**src/rtl/nvdla_apb2csb_pkg.sv**
```systemverilog
// Shared definitions for the APB3-to-CSB bridge.
//   state_e          : bridge FSM states
//   TIMEOUT_DEFAULT  : default response timeout in cycles (0 disables it)
//   tmo_width()      : counter width needed to count up to a given limit
package nvdla_apb2csb_pkg;

    typedef enum logic [2:0] {
        ST_IDLE    = 3'd0,
        ST_REQ     = 3'd1,
        ST_WAIT_RD = 3'd2,
        ST_WAIT_WR = 3'd3,
        ST_DONE    = 3'd4
    } state_e;

    localparam int TIMEOUT_DEFAULT = 1023;

    function automatic int tmo_width(input int limit);
        return (limit > 0) ? $clog2(limit + 1) : 1;
    endfunction

endpackage

```
**src/rtl/nvdla_apb2csb_nb_if.sv**
```systemverilog
// APB3 completer-side bundle for the NVDLA configuration bridge.
//   psel/penable/pwrite/paddr/pwdata : driven by the APB requester
//   prdata/pready/pslverr            : driven by the bridge
// modport master: SoC/APB fabric side; modport slave: bridge side.
interface nvdla_apb2csb_nb_if #(
    parameter int AW = 32
);
    logic          psel;
    logic          penable;
    logic          pwrite;
    logic [AW-1:0] paddr;
    logic [31:0]   pwdata;
    logic [31:0]   prdata;
    logic          pready;
    logic          pslverr;

    modport master (
        output psel, penable, pwrite, paddr, pwdata,
        input  prdata, pready, pslverr
    );

    modport slave (
        input  psel, penable, pwrite, paddr, pwdata,
        output prdata, pready, pslverr
    );
endinterface

```
**src/rtl/nvdla_apb2csb_tmo.sv**
```systemverilog
// Response timeout counter for the bridge.
//   clk, rst_n : clock and asynchronous active-low reset
//   clr        : restart the count at zero (takes priority over en)
//   en         : count one cycle while a CSB transaction is outstanding
//   expired    : count has reached LIMIT; held until the next clr
// With LIMIT = 0 the counter is removed and expired is tied low.
module nvdla_apb2csb_tmo
    import nvdla_apb2csb_pkg::*;
#(
    parameter int LIMIT = TIMEOUT_DEFAULT
) (
    input  logic clk,
    input  logic rst_n,
    input  logic clr,
    input  logic en,
    output logic expired
);

    generate
        if (LIMIT > 0) begin : g_cnt
            localparam int CW = tmo_width(LIMIT);
            localparam logic [CW-1:0] LIM = LIMIT[CW-1:0];

            logic [CW-1:0] cnt;

            // Saturates at LIM so a stalled transaction can never wrap back
            // below the limit before the FSM reacts.
            always_ff @(posedge clk or negedge rst_n) begin
                if (!rst_n) begin
                    cnt <= '0;
                end else if (clr) begin
                    cnt <= '0;
                end else if (en && (cnt != LIM)) begin
                    cnt <= cnt + 1'b1;
                end
            end

            assign expired = (cnt == LIM);
        end else begin : g_off
            logic unused_tmo;
            assign unused_tmo = ^{clk, rst_n, clr, en};
            assign expired    = 1'b0;
        end
    endgenerate

endmodule

```
**src/rtl/nvdla_apb2csb_nb.sv**
```systemverilog
// APB3-to-CSB bridge for the NVDLA configuration port.
// Each APB access is registered and replayed on CSB by a small FSM; the
// APB side completes with a one-cycle pready pulse once the CSB side is done.
//   pclk, prstn          : clock, asynchronous active-low reset
//   apb (slave modport)  : psel/penable/pwrite/paddr/pwdata in,
//                          prdata/pready/pslverr out (all registered)
//   csb2nvdla_*          : CSB request (valid/ready, addr, wdat, write, nposted)
//   nvdla2csb_valid/data : CSB read response
//   nvdla2csb_wr_complete: completion for non-posted writes
// Misaligned or out-of-window addresses and response timeouts are reported
// on pslverr; timed-out reads return zero data.
module nvdla_apb2csb_nb
    import nvdla_apb2csb_pkg::*;
#(
    parameter int AW         = 32,
    parameter int CSB_AW     = 16,
    parameter int NPOSTED_WR = 0,
    parameter int TIMEOUT    = TIMEOUT_DEFAULT
) (
    input  logic              pclk,
    input  logic              prstn,
    nvdla_apb2csb_nb_if.slave apb,
    output logic              csb2nvdla_valid,
    input  logic              csb2nvdla_ready,
    output logic [CSB_AW-1:0] csb2nvdla_addr,
    output logic [31:0]       csb2nvdla_wdat,
    output logic              csb2nvdla_write,
    output logic              csb2nvdla_nposted,
    input  logic              nvdla2csb_valid,
    input  logic [31:0]       nvdla2csb_data,
    input  logic              nvdla2csb_wr_complete
);

    localparam bit NP = (NPOSTED_WR != 0);

    state_e state;
    state_e state_nxt;
    logic   err;
    logic   err_nxt;
    logic   accept;
    logic   addr_bad;
    logic   cap_rd;
    logic   zero_rd;
    logic   tmo_clr;
    logic   tmo_en;
    logic   tmo_expired;

    assign addr_bad = (apb.paddr[1:0] != 2'b00) || (apb.paddr[AW-1:CSB_AW] != '0);
    assign tmo_en   = (state == ST_REQ) || (state == ST_WAIT_RD) || (state == ST_WAIT_WR);

    nvdla_apb2csb_tmo #(
        .LIMIT (TIMEOUT)
    ) u_tmo (
        .clk     (pclk),
        .rst_n   (prstn),
        .clr     (tmo_clr),
        .en      (tmo_en),
        .expired (tmo_expired)
    );

    always_ff @(posedge pclk or negedge prstn) begin
        if (!prstn) begin
            state <= ST_IDLE;
        end else begin
            state <= state_nxt;
        end
    end

    always_comb begin
        state_nxt = state;
        err_nxt   = err;
        accept    = 1'b0;
        cap_rd    = 1'b0;
        zero_rd   = 1'b0;
        tmo_clr   = 1'b0;

        case (state)
            ST_IDLE: begin
                if (apb.psel && apb.penable) begin
                    accept = 1'b1;
                    if (addr_bad) begin
                        err_nxt   = 1'b1;
                        state_nxt = ST_DONE;
                    end else begin
                        tmo_clr   = 1'b1;
                        state_nxt = ST_REQ;
                    end
                end
            end
            // Timeout is checked first so that an expiry abandons the
            // request even when ready arrives in the same cycle.
            ST_REQ: begin
                if (tmo_expired) begin
                    err_nxt   = 1'b1;
                    zero_rd   = 1'b1;
                    state_nxt = ST_DONE;
                end else if (csb2nvdla_ready) begin
                    if (!csb2nvdla_write) begin
                        state_nxt = ST_WAIT_RD;
                    end else if (NP) begin
                        state_nxt = ST_WAIT_WR;
                    end else begin
                        state_nxt = ST_DONE;
                    end
                end
            end
            ST_WAIT_RD: begin
                if (tmo_expired) begin
                    err_nxt   = 1'b1;
                    zero_rd   = 1'b1;
                    state_nxt = ST_DONE;
                end else if (nvdla2csb_valid) begin
                    cap_rd    = 1'b1;
                    state_nxt = ST_DONE;
                end
            end
            ST_WAIT_WR: begin
                if (tmo_expired) begin
                    err_nxt   = 1'b1;
                    zero_rd   = 1'b1;
                    state_nxt = ST_DONE;
                end else if (nvdla2csb_wr_complete) begin
                    state_nxt = ST_DONE;
                end
            end
            ST_DONE: begin
                err_nxt   = 1'b0;
                state_nxt = ST_IDLE;
            end
            default: begin
                err_nxt   = 1'b0;
                state_nxt = ST_IDLE;
            end
        endcase
    end

    // Outputs are registered from the next-state decode so they line up
    // with the state they belong to without any input-to-output path.
    always_ff @(posedge pclk or negedge prstn) begin
        if (!prstn) begin
            err               <= 1'b0;
            apb.pready        <= 1'b0;
            apb.pslverr       <= 1'b0;
            apb.prdata        <= '0;
            csb2nvdla_valid   <= 1'b0;
            csb2nvdla_addr    <= '0;
            csb2nvdla_wdat    <= '0;
            csb2nvdla_write   <= 1'b0;
            csb2nvdla_nposted <= 1'b0;
        end else begin
            err             <= err_nxt;
            apb.pready      <= (state_nxt == ST_DONE);
            apb.pslverr     <= (state_nxt == ST_DONE) && err_nxt;
            csb2nvdla_valid <= (state_nxt == ST_REQ);
            if (accept) begin
                csb2nvdla_addr    <= {2'b00, apb.paddr[CSB_AW-1:2]};
                csb2nvdla_wdat    <= apb.pwdata;
                csb2nvdla_write   <= apb.pwrite;
                csb2nvdla_nposted <= apb.pwrite & NP;
            end
            if (cap_rd) begin
                apb.prdata <= nvdla2csb_data;
            end else if (zero_rd) begin
                apb.prdata <= '0;
            end
        end
    end

endmodule
```
**src/flat_wrapper.sv**
```systemverilog
// flat-port wrapper written by rule: the top's interface ports become plain ports
module nvdla_apb2csb_nb_flat import nvdla_apb2csb_pkg::*;
#(
    parameter int AW         = 32,
    parameter int CSB_AW     = 16,
    parameter int NPOSTED_WR = 0,
    parameter int TIMEOUT    = TIMEOUT_DEFAULT
)
  (pclk, prstn, csb2nvdla_valid, csb2nvdla_ready, csb2nvdla_addr, csb2nvdla_wdat, csb2nvdla_write, csb2nvdla_nposted, nvdla2csb_valid, nvdla2csb_data, nvdla2csb_wr_complete, apb_psel, apb_penable, apb_pwrite, apb_paddr, apb_pwdata, apb_prdata, apb_pready, apb_pslverr);
  nvdla_apb2csb_nb_if #(.AW(AW)) apb_i ();
  input  logic pclk;
  input  logic prstn;
  output logic csb2nvdla_valid;
  input  logic csb2nvdla_ready;
  output logic [CSB_AW-1:0] csb2nvdla_addr;
  output logic [31:0] csb2nvdla_wdat;
  output logic csb2nvdla_write;
  output logic csb2nvdla_nposted;
  input  logic nvdla2csb_valid;
  input  logic [31:0] nvdla2csb_data;
  input  logic nvdla2csb_wr_complete;
  input wire logic [$bits(apb_i.psel)-1:0] apb_psel;
  input wire logic [$bits(apb_i.penable)-1:0] apb_penable;
  input wire logic [$bits(apb_i.pwrite)-1:0] apb_pwrite;
  input wire logic [$bits(apb_i.paddr)-1:0] apb_paddr;
  input wire logic [$bits(apb_i.pwdata)-1:0] apb_pwdata;
  output wire logic [$bits(apb_i.prdata)-1:0] apb_prdata;
  output wire logic [$bits(apb_i.pready)-1:0] apb_pready;
  output wire logic [$bits(apb_i.pslverr)-1:0] apb_pslverr;
  assign apb_i.psel = apb_psel;
  assign apb_i.penable = apb_penable;
  assign apb_i.pwrite = apb_pwrite;
  assign apb_i.paddr = apb_paddr;
  assign apb_i.pwdata = apb_pwdata;
  assign apb_prdata = apb_i.prdata;
  assign apb_pready = apb_i.pready;
  assign apb_pslverr = apb_i.pslverr;
  nvdla_apb2csb_nb #(.AW(AW), .CSB_AW(CSB_AW), .NPOSTED_WR(NPOSTED_WR), .TIMEOUT(TIMEOUT)) u_core (.pclk(pclk), .prstn(prstn), .apb(apb_i), .csb2nvdla_valid(csb2nvdla_valid), .csb2nvdla_ready(csb2nvdla_ready), .csb2nvdla_addr(csb2nvdla_addr), .csb2nvdla_wdat(csb2nvdla_wdat), .csb2nvdla_write(csb2nvdla_write), .csb2nvdla_nposted(csb2nvdla_nposted), .nvdla2csb_valid(nvdla2csb_valid), .nvdla2csb_data(nvdla2csb_data), .nvdla2csb_wr_complete(nvdla2csb_wr_complete));
endmodule
```
**config.mk**
```make
export PLATFORM = asap7
export DESIGN_NAME = nvdla_apb2csb_nb_flat
export DESIGN_NICKNAME = d
export VERILOG_FILES = /design/src/rtl/nvdla_apb2csb_pkg.sv /design/src/rtl/nvdla_apb2csb_nb_if.sv /design/src/rtl/nvdla_apb2csb_tmo.sv /design/src/rtl/nvdla_apb2csb_nb.sv /design/src/flat_wrapper.sv
export SDC_FILE = /design/constraint.sdc
export NUM_CORES = 1
export LEC_CHECK = 0
export ABC_AREA = 1
export ABC_CLOCK_PERIOD_IN_PS = 420
export BUFFER_PORTS_ARGS = -buffer_cell BUFx2_ASAP7_75t_R
export CAP_MARGIN = 25
export CORE_ASPECT_RATIO = 1.1
export CORE_UTILIZATION = 35
export CORNER = BC
export CTS_BUF_LIST = BUFx2_ASAP7_75t_R BUFx4_ASAP7_75t_R BUFx8_ASAP7_75t_R
export CTS_CLUSTER_DIAMETER = 50
export DETAILED_ROUTE_END_ITERATION = 8
export PLACE_DENSITY = 0.69
export SLEW_MARGIN = 0
export SYNTH_ARGS = -nofsm -noshare
export SYNTH_HDL_FRONTEND = slang
export SYNTH_SLANG_ARGS = --single-unit
```
**constraint.sdc**
```tcl
# times in ps, capacitances in fF
create_clock -name pclk -period 420 [get_ports pclk]
set_input_delay 42 -clock pclk [delete_from_list [all_inputs] [get_ports pclk]]
set_output_delay 42 -clock pclk [all_outputs]
set_load 1 [all_outputs]
```
==> impl_metrics.sql, run 1 <==
INSERT INTO impl_metrics (metric_group, metric, value, unit) VALUES
('clock_network', 'clock_tree.htree_level_count', '3', ''),
('synthesis', 'synth.cell_area', '68.8', 'um^2'),
('timing', 'finalSetupViolations', '0', ''),
('critical_path', 'path_cells', 'NOR2x2, NAND2x2, NOR3x2, AO21x1, BUFx3, OAI21x1', ''),
('synthesis', 'average_instance_area_after_synthesis', '0.142', 'um^2'),
('detailed_routing', 'vias', '4952', ''),
('place', 'dp.cells', '855', ''),
('critical_path', 'cp_slowest_stage_delay', '60', 'ps'),
('floorplanning', 'pin_count', '189', ''),
('clock_network', 'postCtsSetupRepairBufs', '0', ''),
('clock_network', 'clock_sink_count', '95', ''),
('critical_path', 'crit_path_category', 'reg2reg', ''),
('grt', 'grt.overflow.total', '0', ''),
('detailed_routing', 'drt-total-wl', '1.45', 'mm'),
('timing', 'achievable-frequency', '3800', 'MHz'),
('detailed_routing', 'm4RoutedLength', '214', 'um'),
('timing', 'final_period_minus_worst_setup_slack', '263', 'ps'),
('cells_and_area', 'finalCoreUtilization', '45.8', '%'),
('critical_path', 'cp_slowest_cell', 'AO21x1', ''),
('timing', 'hold_violation_total_from_the_final_report', '0', ''),
('power', 'ir_drop', '0.00186', 'V'),
('floorplanning', 'dieArea', '257', 'um^2'),
('timing', 'max-slew-margin-rel', '47.4', '%'),
('detailed_routing', 'firstDrtPassIters', '4', ''),
('grt', 'gr-usage-all-layers', '7.04', '%'),
('power', 'power.static_leakage', '0.0469', 'uW'),
('timing', 'tightest_slew', '168', 'ps'),
('clock_network', 'worst_skew_pair.late_latency', '49', 'ps'),
('cells_and_area', 'antenna_cells_inserted', '0', ''),
('detailed_routing', 'vias_per_cell', '5.68', ''),
('clock_network', 'clkSlewWorstSetupHoldPaths', '23', 'ps'),
('detailed_routing', 'route.detailed.drc', '0', ''),
('timing', 'rsz0062_at_grt', 'no', ''),
('clock_network', 'clk_root_buffer_cell', 'BUFx4', ''),
('synthesis', 'synth.yosys.seq_area_share', '52.4', '%'),
('hold_path', 'worst_hold_startpoint', 'nvdla2csb_data[9]', ''),
('clock_network', 'ctsLongestPathBuffers', '2', ''),
('cells_and_area', 'stdcell_count', '872', ''),
('timing', 'fin_setup_tns', '0', 'ps'),
('grt', 'number_of_global_route_vias_before_repair', '4723', ''),
('floorplanning', 'core_area', '194', 'um^2'),
('critical_path', 'cp-start-kind', 'flop', ''),
('floorplanning', 'starting_density_of_the_core', '35.4', '%'),
('critical_path', 'endpoint_kind', 'flop', ''),
('critical_path', 'worstSetupStartpoint', 'u_core.u_tmo.g_cnt.cnt[0]', ''),
('detailed_routing', 'm2Wirelength', '559', 'um'),
('synthesis', 'synth_warnings', '1', ''),
('grt', 'first_pass_grt_wire_length', '2.33', 'mm'),
('synthesis', 'number_of_distinct_library_cell_variants_in_the_gate_level_netlist_after_synthesis', '26', ''),
('floorplanning', 'width_of_the_die', '15.4', 'um'),
('clock_network', 'tritoncts', 'done', ''),
('power', 'power.density_cell_area', '7150', 'mW/mm^2'),
('status', 'run_status', 'finished clean', ''),
('synthesis', 'synth_ff_type', 'DFFASRHQNx1', ''),
('cells_and_area', 'finalNetCount', '863', ''),
('clock_network', 'postCtsHoldBufs', '0', ''),
('cells_and_area', 'drive_gt1_share', '29.6', '%'),
('critical_path', 'cp_data_required_time', '456', 'ps'),
('detailed_routing', 'dr.first_iter.drc_count', '104', ''),
('grt', 'pin_count_of_the_biggest_net_entering_global_routing', '96', ''),
('detailed_routing', 'wire_per_inst', '1.67', 'um'),
('critical_path', 'timing.critical_path.arrival', '299', 'ps'),
('cells_and_area', 'flow.area_growth_from_synthesis', '29.6', '%'),
('run', 'max-cap-violations', '0', ''),
('clock_network', 'cts.repair.resized', '0', ''),
('floorplanning', 'std_cell_rows', '54', ''),
('hold_path', 'worstHoldPathType', 'in2reg', ''),
('place', 'dp.final_hpwl', '1.10', 'mm'),
('timing', 'finalMaxSlewViolations', '0', ''),
('critical_path', 'timing.critical_path.fanout_max', '19', ''),
('clock_network', 'cts_made_buffers', '9', ''),
('detailed_routing', 'route.antenna.remaining_nets', '0', ''),
('critical_path', 'r2r_start', 'u_core.u_tmo.g_cnt.cnt[0]', ''),
('floorplanning', 'vert_die_dim', '16.7', 'um'),
('place', 'portBuffers', '185', ''),
('power', 'totalPowerFinal', '637', 'uW'),
('synthesis', 'ys_seq_elements', '95', ''),
('timing', 'timing.final.crit_share', '62.6', '%'),
('detailed_routing', 'wl_m3', '610', 'um'),
('synthesis', 'synth_async_sr_flop_share', '100', '%'),
('place', 'routabilityCongestion', '0.542', ''),
('cells_and_area', 'fillerInstances', '996', ''),
('synthesis', 'synthesis.instances', '486', ''),
('timing', 'clock-skew-final', '3.78', 'ps');
==> registers in the layout (all words and copies together) (netlist names), 2 cells and up <==
register and flops:
u_core.u_tmo.g_cnt.cnt 10, u_core.apb.prdata 32, u_core.state 2, u_core.csb2nvdla_addr 14, u_core.csb2nvdla_wdat 32
==> final cells by class <==
type                       instances  area, um^2  share of cell area, %
clock buffer                       9       0.919                   1.03
clock inverter                     7       0.569                  0.638
inverter                         106        4.67                   5.23
multi-input combinational        257        25.4                   28.5
sequential                        95        36.0                   40.4
tap                              108        3.15                   3.53
tie                               98        4.29                   4.81
timing repair buffer             192        14.1                   15.9
==> cells by family (layout without fill, tap and decap cells) <==
kind of cell	count (synthesis)	in the layout	synth area share, %
other	2	98	0.127
flip-flops	95	95	52.4
AND/OR/NAND/NOR	153	153	21.4
AO/OA/AOI/OAI	101	101	14.9
XOR/XNOR	3	3	0.700
buffers and inverters	132	314	10.6
==> power breakdown <==
part / switching (uW) / leakage, uW / total, uW / internal, uW
logic: 71.9 / 0.0345 / 140 / 68.1
registers: 8.72 / 0.0113 / 313 / 304
clock network: 123 / 0.00109 / 184 / 61.3
==> worst max-delay path: cells and delay by family (launching register included) <==
kind                   cells  cell delay (ps)
and+or+nand+nor            3               63
AOI/OAI and AO/OA          2               75
DFF                        1               54
buffers and inverters      1               45
==> cells in the mapped netlist, types with 2 or more instances <==
| master | count | share of area, % |
|---|---|---|
| NOR2x2 | 4 | 0.85 |
| NAND3x1 | 8 | 1.9 |
| BUFx12f | 3 | 1.1 |
| AND3x1 | 56 | 7.1 |
| DFFASRHQNx1 | 95 | 52 |
| INVx1 | 104 | 6.6 |
| BUFx2 | 21 | 2.2 |
| NAND2x1 | 51 | 6.5 |
| AO21x1 | 54 | 6.9 |
| XOR2x2 | 3 | 0.70 |
| AND2x2 | 2 | 0.25 |
| OAI21x1 | 39 | 6.6 |
| BUFx6f | 2 | 0.42 |
| NOR2x1 | 24 | 3.1 |
| AOI21x1 | 6 | 1.0 |
| INVx2 | 2 | 0.17 |
| NAND2x2 | 3 | 0.64 |
==> cell usage in the layout (no fill, tap or decap), drive strengths merged, types with 2 or more instances in the layout <==
master / count
AO21: 54
INV: 113
NAND2: 54
XOR2: 3
TIEHI: 95
BUF: 201
NOR3: 2
AND2: 2
AND3: 56
AOI21: 6
NAND3: 8
NOR2: 28
DFFASRHQN: 95
OAI21: 39
OR4: 2
TIELO: 3
==> through the flow <==
stage,setup WS [ps],instance area (um^2),hold slack [ps]
2_1_floorplan,222,73.0,25.1
3_5_place_dp,161,87.6,38.2
5_1_grt,145,89.1,0.0696
6_report,157,89.1,3.39
4_1_cts,157,89.1,1.31
3_3_place_gp,164,87.6,38.0
==> path summary, 6_finish.rpt <==
check	to	slack [ps]	depth (start not counted)
max	u_core.apb.prdata[27]	157	6
min in group asynchronous	u_core.apb.prdata[8]	14	3
max in group asynchronous	u_core.csb2nvdla_wdat[19]	350	3
min	u_core.apb.prdata[9]	3	3
min reg2reg	u_core.apb.prdata[14]	38	1
max reg2reg	u_core.apb.prdata[27]	157	6
==> routing by layer <==
| layer | vias up | track usage [%] |
|---|---|---|
| M1 | 1946 | - |
| M2 | 2590 | 16.7 |
| M3 | 323 | 12.2 |
| M4 | 91 | 3.89 |
| M5 | 2 | 2.32 |
| M6 | 0 | 0 |
| M7 | - | 0 |
(Power assumes the default switching activity.)
==> run 2, diff against run 1 <==
Settings changed: ABC_CLOCK_PERIOD_IN_PS 420 to 270.
Clock period 420 ps to 270 ps, I/O delays scaled along.
==> impl_metrics.sql, run 2 (synthesis results as in run 1) <==
INSERT INTO impl_metrics (metric_group, metric, value, unit) VALUES
('critical_path', 'cp_data_required_time', '306', 'ps'),
('clock_network', 'tritoncts', 'done', ''),
('critical_path', 'timing.critical_path.fanout_max', '32', ''),
('timing', 'finalSetupViolations', '0', ''),
('power', 'ir_drop', '0.00325', 'V'),
('detailed_routing', 'route.antenna.remaining_nets', '0', ''),
('timing', 'rsz0062_at_grt', 'no', ''),
('cells_and_area', 'leading_cell_types_in_the_layout_fill_and_taps_excluded', 'BUFx2 (295), INVx1 (104), DFFASRHQNx1 (95), TIEHIx1 (95), AND3x1 (56)', ''),
('clock_network', 'worst_skew_pair.late_latency', '49', 'ps'),
('grt', 'grtUsagem4', '4.14', '%'),
('detailed_routing', 'dr.first_iter.drc_count', '126', ''),
('grt', 'first_pass_grt_wire_length', '2.56', 'mm'),
('cells_and_area', 'drive_gt1_share', '38.4', '%'),
('power', 'p_clk_share', '28.1', '%'),
('grt', 'gr-usage-all-layers', '7.73', '%'),
('clock_network', 'postCtsSetupRepairBufs', '0', ''),
('grt', 'grt-busiest-layer', 'M2', ''),
('detailed_routing', 'vias_per_cell', '5.64', ''),
('run', 'max-cap-violations', '0', ''),
('floorplanning', 'vert_die_dim', '16.7', 'um'),
('cells_and_area', 'fillerInstances', '984', ''),
('cells_and_area', 'biggestRegsByFlops', 'u_core.apb.prdata x32, u_core.csb2nvdla_wdat x32, u_core.csb2nvdla_addr x14', ''),
('clock_network', 'clk_root_buffer_cell', 'BUFx4', ''),
('cells_and_area', 'finalNetCount', '972', ''),
('power', 'power_frac_comb', '24.8', '%'),
('power', 'power.density_cell_area', '10600', 'mW/mm^2'),
('grt', 'grtUsagem3', '14.6', '%'),
('clock_network', 'clock_tree.htree_level_count', '3', ''),
('timing', 'finalMaxSlewViolations', '0', ''),
('critical_path', 'endpoint_kind', 'flop', ''),
('timing', 'final.setup.worst_slack', '56.6', 'ps'),
('timing', 'tightest_slew', '116', 'ps'),
('hold_path', 'worstHoldPathType', 'in2reg', ''),
('timing', 'hold_violation_total_from_the_final_report', '0', ''),
('detailed_routing', 'firstDrtPassIters', '3', ''),
('critical_path', 'crit_path_category', 'reg2reg', ''),
('place', 'portBuffers', '185', ''),
('cells_and_area', 'antenna_cells_inserted', '0', ''),
('detailed_routing', 'drt-total-wl', '1.62', 'mm'),
('grt', 'global_route.usage.m2', '17.1', '%'),
('place', 'routabilityCongestion', '0.546', ''),
('power', 'p_sw_share', '31.8', '%'),
('floorplanning', 'starting_density_of_the_core', '35.4', '%'),
('cells_and_area', 'flow.area_growth_from_synthesis', '41.7', '%'),
('floorplanning', 'core_area', '194', 'um^2'),
('power', 'power_switching', '328', 'uW'),
('timing', 'achievable-frequency', '4690', 'MHz'),
('grt', 'grt.overflow.total', '0', ''),
('floorplanning', 'pin_count', '189', ''),
('place', 'dp_worst_setup_slack', '67.0', 'ps'),
('clock_network', 'clock_sink_count', '95', ''),
('timing', 'fin_setup_tns', '0', 'ps'),
('place', 'dp.final_hpwl', '1.14', 'mm'),
('floorplanning', 'dieArea', '257', 'um^2'),
('clock_network', 'cts_made_buffers', '9', ''),
('floorplanning', 'std_cell_rows', '54', ''),
('grt', 'pin_count_of_the_biggest_net_entering_global_routing', '52', ''),
('grt', 'number_of_global_route_vias_before_repair', '5373', ''),
('clock_network', 'clkSlewWorstSetupHoldPaths', '21', 'ps'),
('critical_path', 'cp-start-kind', 'flop', ''),
('timing', 'timing.final.crit_share', '79.0', '%'),
('detailed_routing', 'wire_per_inst', '1.65', 'um'),
('timing', 'final_period_minus_worst_setup_slack', '213', 'ps'),
('power', 'p_int', '705', 'uW'),
('timing', 'clock-skew-final', '3.38', 'ps'),
('status', 'run_status', 'finished clean', ''),
('power', 'pwr-share-seq', '47.1', '%'),
('detailed_routing', 'vias', '5533', ''),
('floorplanning', 'width_of_the_die', '15.4', 'um'),
('critical_path', 'timing.critical_path.arrival', '249', 'ps'),
('power', 'power.static_leakage', '0.0519', 'uW'),
('cells_and_area', 'most_common_library_cell_in_the_layout_ignoring_fill_and_taps', 'BUFx2', ''),
('clock_network', 'ctsLongestPathBuffers', '2', ''),
('detailed_routing', 'route.detailed.drc', '0', ''),
('timing', 'max-slew-margin-rel', '63.7', '%');
==> run 2: path summary, 6_finish.rpt <==
| kind | start | cells past startpoint | slack [ps] | to |
|---|---|---|---|---|
| max reg2reg | u_core.u_tmo.g_cnt.cnt[1] | 7 | 57 | u_core.apb.prdata[22] |
| max | u_core.u_tmo.g_cnt.cnt[1] | 7 | 57 | u_core.apb.prdata[22] |
| min in group asynchronous | prstn | 3 | 5 | u_core.apb.prdata[15] |
| min | nvdla2csb_data[24] | 4 | 2 | u_core.apb.prdata[24] |
| max in group asynchronous | prstn | 3 | 228 | u_core.csb2nvdla_addr[10] |
| min reg2reg | u_core.apb.prdata[16] | 1 | 38 | u_core.apb.prdata[16] |
==> run 2: repair_timing <==
item | 4_1_cts | 5_1_grt
hold endpoints to repair | 98 | 13
resized for setup | 0 | 0
endpoints found under the setup margin | 0 | 0
hold buffers | 96 | 13
==> run 2: cell type report <==
type | count | area, um^2 | share of cell area, %
tie cells | 98 | 4.29 | 4.40
clock buffers | 10 | 0.991 | 1.02
inverters | 106 | 4.67 | 4.79
multi-input cells | 257 | 25.4 | 26.1
repair buffers | 301 | 22.2 | 22.8
flip-flops and latches | 95 | 36.0 | 36.9
well taps | 108 | 3.15 | 3.23
clock inverters | 6 | 0.744 | 0.763
==> run 2: worst max-delay path: stages (launching register included) <==
cell and delay (ps):
DFFASRHQNx1 55, NOR2x2 18, NAND2x2 13, NOR3x2 25
NOR2x2 13, AO21x1 19, BUFx6f 21, OAI21x1 16
==> run 2: routing by layer <==
| layer | routed length, um | part of all wire [%] |
|---|---|---|
| M2 | 594 | 37 |
| M3 | 724 | 45 |
| M4 | 229 | 14 |
| M5 | 73 | 4.5 |
| M6 | 0 | 0 |
| M7 | 0 | 0 |
==> run 2: through the flow <==
| stage | hold slack, ps | util (%) | power [uW] | instance area (um^2) | instances |
|---|---|---|---|---|---|
| floorplan | 10.1 | - | 615 | 73.0 | 582 |
| global placement | 37.4 | 45.1 | 718 | 87.8 | 856 |
| detailed placement | 36.8 | 45.1 | 719 | 87.8 | 856 |
| CTS | 0.0988 | 49.6 | 1040 | 96.5 | 968 |
| global route | 0.0624 | 50.1 | 1070 | 97.5 | 981 |
| finish | 1.85 | 50.1 | 1030 | 97.5 | 981 |
==> run 2: power by group through the flow <==
stage	logic, uW	clock network (uW)	registers, uW
floorplan	117	0	498
global placement	219	0	499
detailed placement	219	0	500
CTS	251	297	487
global route	270	312	489
finish	256	290	487
